<file path="src/rtl/usb_phy_pkg.sv">
// Shared definitions for the USB PHY transmit/receive datapath.
//   tx_stuff_state_t : state encoding of the transmit bit stuffer
//   USB_STUFF_LEN    : run of consecutive 1s that forces a stuffed 0
//   USB_SYNC_BYTE    : SYNC pattern as sent LSB-first by the link layer
package usb_phy_pkg;

  typedef enum logic [1:0] {
    IDLE,
    ACTIVE,
    FLUSH
  } tx_stuff_state_t;

  localparam int unsigned USB_STUFF_LEN = 6;
  localparam logic [7:0] USB_SYNC_BYTE = 8'h80;

endpackage

</file>
<file path="src/rtl/usb_tx_bit_stuffer.sv">
// Transmit bit stuffer sitting in front of the NRZI encoder.
// Takes packet bytes over a valid/ready handshake and serialises them LSB-first,
// one bit per bit-time strobe, inserting a 0 after every STUFF_LEN consecutive 1s.
// After the final bit (and any trailing stuff bit) it pulses an EOP request.
//
// Ports:
//   i_clk, i_rst  : clock, synchronous active-high reset
//   i_bit_en      : bit-time strobe
//   i_data/i_last : byte and end-of-packet qualifier, accepted on i_valid && o_ready
//   o_ready       : hold register is free
//   o_bit         : NRZ bit to encoder, qualified by the o_bit_valid pulse
//   o_eop_req     : one-cycle pulse after the final bit of a packet
//   o_underrun    : one-cycle pulse when the next mid-packet byte was missing
//   o_busy        : packet in progress
module usb_tx_bit_stuffer
  import usb_phy_pkg::*;
#(
  parameter int unsigned STUFF_LEN = USB_STUFF_LEN
) (
  input  logic       i_clk,
  input  logic       i_rst,
  input  logic       i_bit_en,
  input  logic [7:0] i_data,
  input  logic       i_last,
  input  logic       i_valid,
  output logic       o_ready,
  output logic       o_bit,
  output logic       o_bit_valid,
  output logic       o_eop_req,
  output logic       o_underrun,
  output logic       o_busy
);

  localparam logic [3:0] StuffLen = 4'(STUFF_LEN);

  tx_stuff_state_t state_q, state_d;

  logic [7:0] hold_data_q, hold_data_d;
  logic       hold_last_q, hold_last_d;
  logic       hold_full_q, hold_full_d;

  logic [7:0] shift_q, shift_d;
  logic       shift_last_q, shift_last_d;
  logic       shift_full_q, shift_full_d;
  logic [2:0] idx_q, idx_d;

  logic [3:0] ones_q, ones_d;

  logic bit_q, bit_d;
  logic bit_valid_q, bit_valid_d;
  logic eop_q, eop_d;
  logic underrun_q, underrun_d;

  logic accept;
  logic stuff_now;

  assign o_ready   = !hold_full_q;
  assign accept    = i_valid && !hold_full_q;
  assign stuff_now = (ones_q == StuffLen);

  always_comb begin
    logic [7:0] src;
    logic       src_last;
    logic [2:0] src_idx;
    logic       data_bit;
    logic       consume;

    state_d      = state_q;
    hold_data_d  = hold_data_q;
    hold_last_d  = hold_last_q;
    hold_full_d  = hold_full_q;
    shift_d      = shift_q;
    shift_last_d = shift_last_q;
    shift_full_d = shift_full_q;
    idx_d        = idx_q;
    ones_d       = ones_q;
    bit_d        = 1'b0;
    bit_valid_d  = 1'b0;
    eop_d        = 1'b0;
    underrun_d   = 1'b0;
    src          = shift_q;
    src_last     = shift_last_q;
    src_idx      = idx_q;
    data_bit     = 1'b0;
    consume      = 1'b0;

    unique case (state_q)
      IDLE: begin
        // A byte parked in hold during FLUSH starts the next packet too.
        if (hold_full_q || accept) begin
          state_d = ACTIVE;
          ones_d  = 4'd0;
        end
      end

      ACTIVE: begin
        if (i_bit_en) begin
          if (stuff_now) begin
            // Stuff slot: bit index does not advance.
            bit_valid_d = 1'b1;
            ones_d      = 4'd0;
          end else if (shift_full_q || hold_full_q) begin
            // With the shift register empty, load from hold and emit its bit 0 now.
            if (!shift_full_q) begin
              src      = hold_data_q;
              src_last = hold_last_q;
              src_idx  = 3'd0;
              consume  = 1'b1;
            end
            data_bit    = src[src_idx];
            bit_d       = data_bit;
            bit_valid_d = 1'b1;
            if (data_bit) begin
              ones_d = (ones_q == 4'hF) ? ones_q : ones_q + 4'd1;
            end else begin
              ones_d = 4'd0;
            end
            if (src_idx == 3'd7) begin
              shift_full_d = 1'b0;
              idx_d        = 3'd0;
              if (src_last) begin
                state_d = FLUSH;
              end else if (hold_full_q) begin
                // Back-to-back: next byte moves in as bit 7 leaves.
                shift_d      = hold_data_q;
                shift_last_d = hold_last_q;
                shift_full_d = 1'b1;
                consume      = 1'b1;
              end
            end else begin
              shift_d      = src;
              shift_last_d = src_last;
              shift_full_d = 1'b1;
              idx_d        = src_idx + 3'd1;
            end
          end else begin
            underrun_d = 1'b1;
            state_d    = IDLE;
          end
        end
      end

      FLUSH: begin
        if (i_bit_en) begin
          if (stuff_now) begin
            bit_valid_d = 1'b1;
            ones_d      = 4'd0;
          end else begin
            eop_d   = 1'b1;
            state_d = IDLE;
          end
        end
      end

      default: state_d = IDLE;
    endcase

    if (consume) begin
      hold_full_d = 1'b0;
    end
    if (accept) begin
      hold_data_d = i_data;
      hold_last_d = i_last;
      hold_full_d = 1'b1;
    end
  end

  always_ff @(posedge i_clk) begin
    if (i_rst) begin
      state_q      <= IDLE;
      hold_data_q  <= 8'h00;
      hold_last_q  <= 1'b0;
      hold_full_q  <= 1'b0;
      shift_q      <= 8'h00;
      shift_last_q <= 1'b0;
      shift_full_q <= 1'b0;
      idx_q        <= 3'd0;
      ones_q       <= 4'd0;
      bit_q        <= 1'b0;
      bit_valid_q  <= 1'b0;
      eop_q        <= 1'b0;
      underrun_q   <= 1'b0;
    end else begin
      state_q      <= state_d;
      hold_data_q  <= hold_data_d;
      hold_last_q  <= hold_last_d;
      hold_full_q  <= hold_full_d;
      shift_q      <= shift_d;
      shift_last_q <= shift_last_d;
      shift_full_q <= shift_full_d;
      idx_q        <= idx_d;
      ones_q       <= ones_d;
      bit_q        <= bit_d;
      bit_valid_q  <= bit_valid_d;
      eop_q        <= eop_d;
      underrun_q   <= underrun_d;
    end
  end

  assign o_bit       = bit_q;
  assign o_bit_valid = bit_valid_q;
  assign o_eop_req   = eop_q;
  assign o_underrun  = underrun_q;
  assign o_busy      = (state_q != IDLE);

endmodule

</file>
<file path="config.mk">
export PLATFORM = ihp-sg13g2
export DESIGN_NAME = usb_tx_bit_stuffer
export DESIGN_NICKNAME = d
export VERILOG_FILES = /design/src/rtl/usb_phy_pkg.sv /design/src/rtl/usb_tx_bit_stuffer.sv
export SDC_FILE = /design/constraint.sdc
export NUM_CORES = 1
export LEC_CHECK = 0
export BUFFER_PORTS_ARGS = -buffer_cell sg13g2_buf_2
export CAP_MARGIN = 40
export CORE_MARGIN = 25
export CORE_UTILIZATION = 55
export CTS_BUF_LIST = sg13g2_buf_8
export CTS_CLUSTER_DIAMETER = 80
export DETAILED_ROUTE_END_ITERATION = 6
export PLACE_DENSITY = 0.77
export REMOVE_ABC_BUFFERS = 1
export SLEW_MARGIN = 20
export SYNTH_ARGS = -nofsm -noshare
export SYNTH_HDL_FRONTEND = slang
export SYNTH_SLANG_ARGS = --single-unit
</file>
<file path="constraint.sdc">
create_clock -name i_clk -period 1.4 [get_ports i_clk]
set_input_delay 0.07 -clock i_clk [delete_from_list [all_inputs] [get_ports i_clk]]
set_output_delay 0.07 -clock i_clk [all_outputs]
set_load 0.01 [all_outputs]
</file>
======== After elaboration in Yosys (flattened, before gate mapping) ========
Index checks and enable logic that the tools add are counted.
cells by class
  add/sub/neg operators ................... 2
  $lt $le $gt $ge ......................... 1
  equal/unequal tests ..................... 17
  mux-type cells .......................... 63
  bitwise gates (word level) .............. 5
  reductions and logical operators ........ 15
operators with widths
  operator             count
  $mux 8               8
  $mux 4               8
  $mux 1               29
  $mux 3               6
  $mux 2               8
  $ne 2x2->1 const B   8
  $reduce_and 7->1     2
  $pmux 4 s3           1
  $ne 3x3->1 const B   3
  $pmux 2 s3           1
  $reduce_and 6->1     1
  $not 1->1            5
  $reduce_or 5->1      1
  $add 4x1->4 const B  1
  $eq 4x3->1 const B   1
  $eq 4x4->1 const B   1
  $lt 3x4->1 const B   1
  $ne 4x4->1 const B   1
  $reduce_and 4->1     1
  $reduce_bool 2->1    2
  $reduce_or 4->1      1
  $add 3x1->3 const B  1
  $bmux 1 s3           1
  $eq 3x3->1 const B   1
  9 further kinds      10
word-level totals
  bits in registers ....................... 33
  input port bits ......................... 13
  output and inout port bits .............. 6
  logic and storage cells ................. 116

======== Longest topological paths before layout ========
Gate-level depths: netlist of the first run.
  depth after elaboration ................. 13
  gate-level depth with buffers ........... 8
  depth with buffers taken out ............ 6

======== Least setup slack after synthesis of the first run ========
OpenSTA, ideal clock, no wires.
  path type ............................... register to register
  start ................................... register idx_q[1]
  end ..................................... register shift_last_q
  arrival ................................. 1.016 ns
  setup slack ............................. 0.259 ns
  stages on the path, launching flop included .. 9
  path buffers ............................ 2
  clock period less this slack ............ 1.141 ns
  path through ............................ dfrbpq_1 > buf_2 > nand2_1 > nor3_1 > nand2b_1 > buf_2 > nand2_2 > mux2_1 > nor2b_1
on the way
  word-level cells in the longest chain between the ends .. 8
RTL lines
  item                               RTL line                   RTL
  from (decl)                        usb_tx_bit_stuffer.sv:45   logic [2:0] idx_q, idx_d;
  from (signal assigned)             usb_tx_bit_stuffer.sv:191  idx_q <= idx_d;
  $mux 3 (*)                         usb_tx_bit_stuffer.sv:104  if (!shift_full_q) begin
  $mux 3 (*)                         usb_tx_bit_stuffer.sv:102  end else if (shift_full_q || hold_full_q) begin
  $mux 3 (*)                         usb_tx_bit_stuffer.sv:98   if (stuff_now) begin
  $mux 3 (*)                         usb_tx_bit_stuffer.sv:97   if (i_bit_en) begin
  $mux 3 (*)                         usb_tx_bit_stuffer.sv:87   unique case (state_q)
  $eq 3x3->1 (*)                     usb_tx_bit_stuffer.sv:118  if (src_idx == 3'd7) begin
  $ne 2x2->1 (no source line)        n/a
  $reduce_and 6->1 (no source line)  n/a
  to (signal assigned)               usb_tx_bit_stuffer.sv:189  shift_last_q <= shift_last_d;
  to (decl)                          usb_tx_bit_stuffer.sv:43   logic shift_last_q, shift_last_d;
Every way passes the cells marked *; elsewhere a longest branch is shown, timed or not. The select of a mux whose other input is x is not followed.
A chain may end at the register's enable or synchronous reset.

======== Worst setup path in the final report of the first run ========
  start ................................... register idx_q[1]
  end ..................................... register ones_q[2]
on the way
  word-level cells in the longest chain between the ends .. 12
RTL lines
  item                              RTL line                   RTL
  $mux 3 (*)                        usb_tx_bit_stuffer.sv:104
  $mux 3 (*)                        usb_tx_bit_stuffer.sv:102
  $mux 3 (*)                        usb_tx_bit_stuffer.sv:98
  $mux 3 (*)                        usb_tx_bit_stuffer.sv:97
  $mux 3 (*)                        usb_tx_bit_stuffer.sv:87
  $bmux 1 s3 (*)                    usb_tx_bit_stuffer.sv:110  data_bit = src[src_idx];
  $mux 1 (implied by the code) (*)  usb_tx_bit_stuffer.sv:110
  $mux 4                            usb_tx_bit_stuffer.sv:113  if (data_bit) begin
  $mux 4                            usb_tx_bit_stuffer.sv:102
  $mux 4                            usb_tx_bit_stuffer.sv:98
  $mux 4                            usb_tx_bit_stuffer.sv:97
  $pmux 4 s3                        usb_tx_bit_stuffer.sv:87
  to (signal assigned)              usb_tx_bit_stuffer.sv:192  ones_q <= ones_d;
  to (decl)                         usb_tx_bit_stuffer.sv:47   logic [3:0] ones_q, ones_d;
Marks and branches as above.

==> key figures, run 1 <==
Min path
  – Hold depth: 2
  – Hold Path Class: in2reg
  – Worst Min Path Start: i_rst
  – Hold path endpoint: hold_last_q

CTS
  – Root Driver: buf_8
  – H-tree levels: 3
  – Hold Buf Count CTS: 0
  – CTS tree: built
  – Post-cts resize count: 0
  – Clk sinks: 33
  – Post-CTS Setup Repair Bufs: 0
  – Num CTS Buffers: 9
  – Clock buffer depth: 2
  – Worst-path clk slew: 30 ps
  – Worst-Skew Late Latency: 170 ps

Global route
  – Number of global-route vias before repair: 1536
  – GRT Resource Usage Total: 5.19%
  – Largest net degree at the start of global routing: 9
  – Initial antenna violation count: 0
  – Global-route wire length before repair: 8.95 mm
  – GR Overflow Total: 0

Drt
  – Residual DRC: 0
  – Post-DRT Antenna Nets: 0
  – Routed Wire Length: 5.54 mm
  – DR pass1 iterations: 4
  – Vias per Instance: 5.41
  – Via count: 1476
  – Metal3 WL: 2.63 mm
  – DRT Metal2 WL: 2.76 mm
  – DR WL/cell: 20.3 µm
  – WL Metal4: 152 µm
  – Initial drt markers: 82

Flow run
  – Max_cap viols: 0

Cells and area
  – Most frequent cells in the layout: nand2_1, dfrbpq_1, tiehi
  – P&R area growth vs syn: 21.3%
  – Share of layout cells above drive strength 1: 10.6%
  – Most common cell after layout, fill and taps aside: nand2_1
  – Final core occ: 70.5%
  – Nets: 281
  – Ant. Diodes: 0
  – Fillcell total: 275

Setup path
  – R2r endpoint: ones_q[2]
  – R2R setup slack: 160 ps
  – Critical path class: reg2reg
  – Worst path slowest cell: dfrbpq_1
  – CP bufs+invs: 0
  – CP max stage delay: 260 ps
  – Max FO, Critical Path: 8
  – Required @ worst endpoint: 1450 ps
  – Reg2reg start: idx_q[1]
  – CP top delay family: compound AO/OA/AOI/OAI gates
  – Worst Path Arrival: 1290 ps
  – Crit path cell chain: mux2_1 > mux2_1 > a21o_1 > a21oi_1 > a21o_1 > o21ai_1
  – Reg2reg path depth: 6
  – Worst Setup Start Kind: flop
  – Setup crit end kind: flop

Die
  – Tapcells: 0
  – Initial core utilization: 58.2%
  – Die Wd: 125 µm
  – # rows: 19
  – Core Footprint: 5380 µm²
  – Die Footprint: 15700 µm²
  – IO Pins: 19
  – Die span in y: 125 µm

Power and ir drop
  – Worst vdd ir: 0.00634 V
  – Static Leakage: 0.115 µW
  – P per Cell Area: 589 nW/µm²

Synthesis
  – Top cells by area, synth: dfrbpq_1, nand2_1, a21oi_1
  – Simple-Gate Fraction of Synth Area: 28.3%
  – YS warnings: 1
  – Yosys top cell area share: 51.7%
  – Mux share of post-synthesis cell area: 3.48%
  – Post-synthesis xor/xnor area fraction: 0%
  – Synth area leader: dfrbpq_1
  – Post-Syn Area: 3130 µm²
  – Sequential area share after synthesis: 51.7%
  – Compound-gate portion of the synthesized area: 12.5%
  – Largest family of logic cells by synthesized area: simple AND/OR/NAND/NOR gates
  – Cells after synthesis: 203
  – Syn_area_per_cell: 15.4 µm²
  – Register bit total from synthesis: 33
  – Cell variety after synth: 25

STA
  – Post-route setup TNS: 0 ps
  – Max-fanout violation count: 0
  – Final Hold Vio Count: 0
  – Final setup viols: 0
  – Crit path time final: 1240 ps
  – Maximum clock rate: 806 MHz
  – Max-slew violation count: 0
  – Worst Clk Skew: 4.13 ps
  – Slew @ Worst Pin: 220 ps
  – RSZ-0062 raised after global routing: no
  – Final worst-path cycle share: 88.6%
  – Worst slew margin: 91.2%

Place
  – IO buf count: 18
  – HPWL Detailed: 4.29 mm
  – Placer congestion estimate: 0.487

Outcome
  – Status: complete, no violations
-- synthesized netlist by cell type (all sizes together) --
master,number
dfrbpq,33
nand2b,3
nand3,16
o21ai,12
buf,9
a21oi,22
a21o,2
nand3b,3
nor2,14
nand4,1
a22oi,4
and3,2
and2,4
inv,8
nor3,8
tiehi,1
or2,2
mux2,6
a221oi,1
nand2,42
nor2b,8
nor4,2
-- metrics by stage --
step / hold slack [ps] / setup slack [ps] / area (µm²) / cells / power, µW
2_1_floorplan: 123 / 78.5 / 3290 / 226 / 1420
3_3_place_gp: 228 / 198 / 3540 / 257 / 1480
3_5_place_dp: 233 / 184 / 3540 / 257 / 1490
4_1_cts: 55.0 / 168 / 3790 / 273 / 2250
5_1_grt: 62.7 / 48.8 / 3790 / 273 / 2320
6_report: 59.9 / 160 / 3790 / 273 / 2240
-- sequential cells by signal (all words and copies together), names as in the netlist, 2 cells and up --
register / count
state_q: 2
idx_q: 3
hold_data_q: 8
shift_q: 8
ones_q: 4
-- worst max-delay path by stage --
stage                     startpoint            to  cells after the start
after floorplan            ones_q[0]  shift_last_q                      6
after global placement    state_q[1]    shift_q[5]                      6
after detailed placement    idx_q[1]     ones_q[2]                      6
after CTS                   idx_q[1]     ones_q[2]                      6
after global routing        idx_q[0]    shift_q[4]                      6
final                       idx_q[1]     ones_q[2]                      6
-- where the power goes --
group	switching [µW]	internal (µW)
logic	97.8	54.3
clock network	272	486
registers	13.6	1310
total	383	1850
-- logic make-up after synthesis --
family	after synthesis
flops	33
mux	6
compound gates	41
simple gates	105
other cells	1
buf+inv	17
-- per-layer routing --
metal	global-route usage, %	part of all wire [%]
Metal2	12.1	50
Metal3	8.98	47
Metal4	0	2.7
Metal5	0	0
-- final cells by class --
| class | instances | area (µm²) | share of cell area, % |
|---|---|---|---|
| Sequential cell | 33 | 1620 | 42.6 |
| Clock inverter | 7 | 38.1 | 1.00 |
| Timing Repair Buffer | 31 | 258 | 6.79 |
| Tie cell | 33 | 240 | 6.31 |
| Clock buffer | 9 | 212 | 5.60 |
| Multi-Input combinational cell | 152 | 1390 | 36.5 |
| Inverter | 8 | 43.5 | 1.15 |
Power figures use the tool's default switching activity.
==> inputs of run 2 (changes only) <==
--- a/config.mk
+++ b/config.mk
@@ -7,12 +7,15 @@
 export LEC_CHECK = 0
 export BUFFER_PORTS_ARGS = -buffer_cell sg13g2_buf_2
 export CAP_MARGIN = 40
+export CELL_PAD_IN_SITES_DETAIL_PLACEMENT = 1
+export CELL_PAD_IN_SITES_GLOBAL_PLACEMENT = 1
+export CORE_ASPECT_RATIO = 1.5
 export CORE_MARGIN = 25
-export CORE_UTILIZATION = 55
+export CORE_UTILIZATION = 47
 export CTS_BUF_LIST = sg13g2_buf_8
 export CTS_CLUSTER_DIAMETER = 80
 export DETAILED_ROUTE_END_ITERATION = 6
-export PLACE_DENSITY = 0.77
+export PLACE_DENSITY_LB_ADDON = 0.1
 export REMOVE_ABC_BUFFERS = 1
 export SLEW_MARGIN = 20
 export SYNTH_ARGS = -nofsm -noshare
==> run 2 against run 1 <==
Combinational power about the same. Critical path type unchanged. Via count down 0.14%. Die area up 11%. Sequential power about the same. Register-to-register slack worse by 140 ps.
==> key figures, run 2 (synthesis gave the netlist of run 1 again) <==
Drt
  – DR pass1 iterations: 4
  – Post-DRT Antenna Nets: 0
  – Via count: 1474
  – Vias per Instance: 5.32
  – Residual DRC: 0
  – Initial drt markers: 115
  – Routed Wire Length: 5.77 mm
  – DR WL/cell: 20.8 µm

CTS
  – H-tree levels: 3
  – CTS tree: built
  – Num CTS Buffers: 9
  – Worst-path clk slew: 30 ps
  – Root Driver: buf_8
  – Clock buffer depth: 2
  – Clk sinks: 33
  – Worst-Skew Late Latency: 170 ps

STA
  – Final setup viols: 0
  – Slew @ Worst Pin: 314 ps
  – Hold WS: 53.3 ps
  – Max-slew violation count: 0
  – Crit path time final: 1380 ps
  – Final worst-path cycle share: 98.5%
  – Maximum clock rate: 725 MHz
  – Worst slew margin: 87.5%
  – Worst Clk Skew: 2.60 ps
  – RSZ-0062 raised after global routing: yes
  – Final Hold Vio Count: 0
  – Max-fanout violation count: 0

Power and ir drop
  – Static Leakage: 0.151 µW
  – Worst vdd ir: 0.00639 V
  – P per Cell Area: 587 nW/µm²

Min path
  – Hold Path Class: in2reg
  – Worst Min Path Start: i_rst
  – Hold depth: 2

Cells and area
  – Cell Count, Final, Fillers Out: 277
  – Largest registers: hold_data_q x8, shift_q x8, ones_q x4
  – Share of layout cells above drive strength 1: 11.2%
  – P&R area growth vs syn: 22.3%
  – Nets: 285
  – Most frequent cells in the layout: nand2_1, dfrbpq_1, tiehi
  – Final core occ: 59.2%
  – Ant. Diodes: 0
  – Most common cell after layout, fill and taps aside: nand2_1

Setup path
  – Reg2reg start: ones_q[0]
  – CP max stage delay: 240 ps
  – Critical path class: reg2reg
  – CP top delay family: simple AND/OR/NAND/NOR gates
  – Critical Path Most Common Cell: or2_1
  – Max FO, Critical Path: 6
  – WP depth: 7
  – Worst path slowest cell: dfrbpq_1
  – Setup crit end kind: flop
  – Crit path launch: ones_q[0]
  – Crit path cell chain: or2_1 > o21ai_1 > nor3_2 > buf_1 > nand3_1 > or2_1 > a21oi_1
  – CP bufs+invs: 1
  – Reg2reg path depth: 7
  – Required @ worst endpoint: 1440 ps
  – Worst Setup Start Kind: flop
  – Worst Path Arrival: 1420 ps

Global route
  – Initial antenna violation count: 0
  – Metal4 usage: 0.0549%
  – GR Overflow Total: 0
  – Metal3 Use GR: 6.59%
  – Global-route wire length before repair: 9.65 mm
  – GRT Resource Usage Total: 4.97%
  – GR peak layer: Metal2
  – Largest net degree at the start of global routing: 9
  – Number of global-route vias before repair: 1601
  – Metal2 usage: 14.3%

Die
  – Die span in y: 150 µm
  – Tapcells: 0
  – # rows: 26
  – Die Footprint: 17500 µm²
  – Initial core utilization: 48.4%
  – IO Pins: 19
  – Core Footprint: 6460 µm²
  – Die Wd: 117 µm

Outcome
  – Status: complete, no violations

Flow run
  – Max_cap viols: 0

Place
  – IO buf count: 18
  – Dpl cells: 259
  – Placer congestion estimate: 0.463
  – HPWL Detailed: 4.59 mm
==> run 2: power by group <==
group	switching, µW	total [µW]	internal (µW)
logic	98.0	155	56.7
registers	13.7	1330	1310
clock network	279	765	486
==> run 2: repair_timing <==
item / 4_1_cts / 5_1_grt
setup buffers: 0 / 2
resized for setup: 0 / 1
hold buffers: 0 / 0
endpoints found under the setup margin: 0 / 9
hold endpoints to repair: 0 / 0
==> run 2: stage by stage <==
step | TNS [ps] | setup WS (ps) | power, µW | area (µm²)
final | 0 | 20.7 | 2250 | 3830
after global routing | -68.1 | -64.2 | 2330 | 3830
after CTS | 0 | 60.7 | 2270 | 3810
after detailed placement | 0 | 65.0 | 1490 | 3560
after global placement | 0 | 54.1 | 1490 | 3560
after floorplan | 0 | 78.5 | 1420 | 3290
==> run 2: area by class of cell <==
type	instances	area, µm²
Clock buffer	9	212
Timing Repair Buffer	35	290
Fill cell	469	2640
Sequential cell	33	1620
Tie cell	33	240
Inverter	8	43.5
Clock inverter	7	38.1
Multi-Input combinational cell	152	1390
==> run 2: worst register-to-register path, delay by kind of cell, from the launching register on <==
family / cells / stage delay [ps]
compound gates: 2 / 260
buf+inv: 1 / 140
flops: 1 / 240
simple gates: 4 / 620
==> run 2: final timing paths <==
path	to	slack (ps)
setup reg to reg	idx_q[1]	20
hold reg to reg	o_eop_req	290
hold / removal	hold_data_q[2]	50
setup / recovery	idx_q[1]	20
==> run 2: layer usage <==
metal   vias up  wire, µm
Metal4        0        90
Metal1      827         -
Metal2      632      3550
Metal3       15      2130
Metal5        -         0
==> inputs of run 3 (changes only) <==
--- a/config.mk
+++ b/config.mk
@@ -15,7 +15,7 @@
 export CTS_BUF_LIST = sg13g2_buf_8
 export CTS_CLUSTER_DIAMETER = 80
 export DETAILED_ROUTE_END_ITERATION = 6
-export PLACE_DENSITY_LB_ADDON = 0.1
+export PLACE_DENSITY = 0.82
 export REMOVE_ABC_BUFFERS = 1
 export SLEW_MARGIN = 20
 export SYNTH_ARGS = -nofsm -noshare
==> run 3 against run 2 <==
Cell area increased by 0.19%. Worst hold slack improved by 16 ps. Utilization grew 0.11 points. Sequential share of layout area fell by 0.080 points. Largest cell class unchanged. Sequential power hardly changed. Via count up 1.0%. Power about the same. Global-route usage increased by 0.15 points. Critical endpoint unchanged. Routed wire length increased by 2.8%. Maximum frequency is 8.4% higher. Non-clock buffer count rose by 1.
==> key figures, run 3 (synthesis gave the netlist of run 1 again) <==
Outcome
  – Status: complete, no violations

Place
  – IO buf count: 18
  – HPWL Detailed: 4.75 mm
  – Placer congestion estimate: 0.469
  – Dpl cells: 258

STA
  – Final Hold Vio Count: 0
  – Maximum clock rate: 786 MHz
  – Crit path time final: 1270 ps
  – Final setup viols: 0
  – Post-route setup TNS: 0 ps
  – Max-fanout violation count: 0
  – Final worst-path cycle share: 90.8%
  – Worst Clk Skew: 1.70 ps
  – RSZ-0062 raised after global routing: no
  – Max-slew violation count: 0
  – Slew @ Worst Pin: 226 ps
  – Worst slew margin: 91.0%

CTS
  – Clk sinks: 33
  – H-tree levels: 3
  – Clock buffer depth: 2
  – Worst-Skew Late Latency: 170 ps
  – Worst-path clk slew: 30 ps
  – CTS tree: built
  – Root Driver: buf_8
  – Num CTS Buffers: 9

Die
  – Tapcells: 0
  – Initial core utilization: 48.4%
  – Die span in y: 150 µm
  – # rows: 26
  – Core Footprint: 6460 µm²
  – Die Footprint: 17500 µm²
  – Die Wd: 117 µm
  – IO Pins: 19

Setup path
  – Required @ worst endpoint: 1440 ps
  – Critical Path Most Common Cell: or2_1
  – CP top delay family: simple AND/OR/NAND/NOR gates
  – Critical path class: reg2reg
  – Worst Setup Start Kind: flop
  – CP bufs+invs: 1
  – Worst Path Arrival: 1320 ps
  – CP max stage delay: 230 ps
  – Crit path cell chain: or2_1 > o21ai_1 > nor3_2 > buf_2 > nand3_1 > or2_1 > a21oi_1
  – Worst path slowest cell: dfrbpq_1
  – Setup crit end kind: flop
  – Max FO, Critical Path: 5

Drt
  – WL Metal4: 178 µm
  – DR WL/cell: 21.3 µm
  – Routed Wire Length: 5.93 mm
  – DR pass1 iterations: 4
  – Residual DRC: 0
  – Initial drt markers: 46
  – Via count: 1489
  – Metal3 WL: 2.13 mm
  – Vias per Instance: 5.36
  – Post-DRT Antenna Nets: 0
  – DRT Metal2 WL: 3.62 mm

Cells and area
  – Fillcell total: 467
  – Cell Count, Final, Fillers Out: 278
  – Share of layout cells above drive strength 1: 11.2%
  – Most common cell after layout, fill and taps aside: nand2_1
  – Largest registers: hold_data_q x8, shift_q x8, ones_q x4
  – Nets: 286
  – P&R area growth vs syn: 22.6%
  – Ant. Diodes: 0
  – Most frequent cells in the layout: nand2_1, dfrbpq_1, tiehi

Power and ir drop
  – Worst vdd ir: 0.00711 V
  – P per Cell Area: 586 nW/µm²
  – Static Leakage: 0.150 µW

Global route
  – GRT Resource Usage Total: 5.12%
  – Global-route wire length before repair: 9.78 mm
  – Initial antenna violation count: 0
  – Number of global-route vias before repair: 1612
  – GR Overflow Total: 0
  – Largest net degree at the start of global routing: 9

Min path
  – Hold Path Class: in2reg

Flow run
  – Max_cap viols: 0
[run 3: cell count changes in the layout (fill, tap and decap cells not counted)]
cell / delta
buf_1: +1
[run 3: cell type report]
class                           instances  area [µm²]  area share (%)
Tie cell                               33         240            6.25
Clock buffer                            9         212            5.54
Inverter                                8        43.5            1.14
Sequential cell                        33        1620            42.2
Clock inverter                          7        38.1           0.994
Timing Repair Buffer                   36         298            7.76
Multi-Input combinational cell        152        1390            36.2
[run 3: metrics by stage]
step	util [%]	setup slack [ps]	instance area [µm²]	hold WS [ps]	power (µW)
3_5_place_dp	55.0	30.8	3550	245	1490
2_1_floorplan	-	78.5	3290	123	1420
3_3_place_gp	55.0	69.2	3550	240	1480
4_1_cts	58.8	15.5	3800	61.7	2260
5_1_grt	59.3	18.5	3830	68.9	2320
6_report	59.3	128	3830	69.4	2250
[run 3: per-layer routing]
metal	vias to the layer above	track usage, %	part of all wire (%)
Metal1	830	-	-
Metal2	638	14.4	61
Metal3	21	6.76	36
Metal4	0	0.439	3.0
Metal5	-	0	0
[run 3: path summary, 6_finish.rpt]
path                                     start        endpoint  slack (ps)  cells past startpoint
worst max-delay path                 ones_q[0]        idx_q[1]         130                      7
worst min-delay path                 i_data[0]  hold_data_q[0]          70                      3
worst min register to register  hold_data_q[2]  hold_data_q[2]         300                      2
worst max register to register       ones_q[0]        idx_q[1]         130                      7
[run 3: worst register-to-register path, stage delays in order, from the launching register on]
cell and delay [ps]:
dfrbpq_1 230, or2_1 130, o21ai_1 140, nor3_2 200
buf_2 150, nand3_1 110, or2_1 130, a21oi_1 70
[run 3: timing repair]
item,4_1_cts,5_1_grt
setup buffers,0,4
setup endpoints to repair,0,13
gates resized for setup,0,0
hold buffers,0,0
[run 3: where the power goes]
group / switching (µW) / total, µW / internal (µW)
sequential: 14.5 / 1330 / 1310
clock: 279 / 765 / 486
combinational: 96.7 / 154 / 57.0
total: 390 / 2250 / 1860
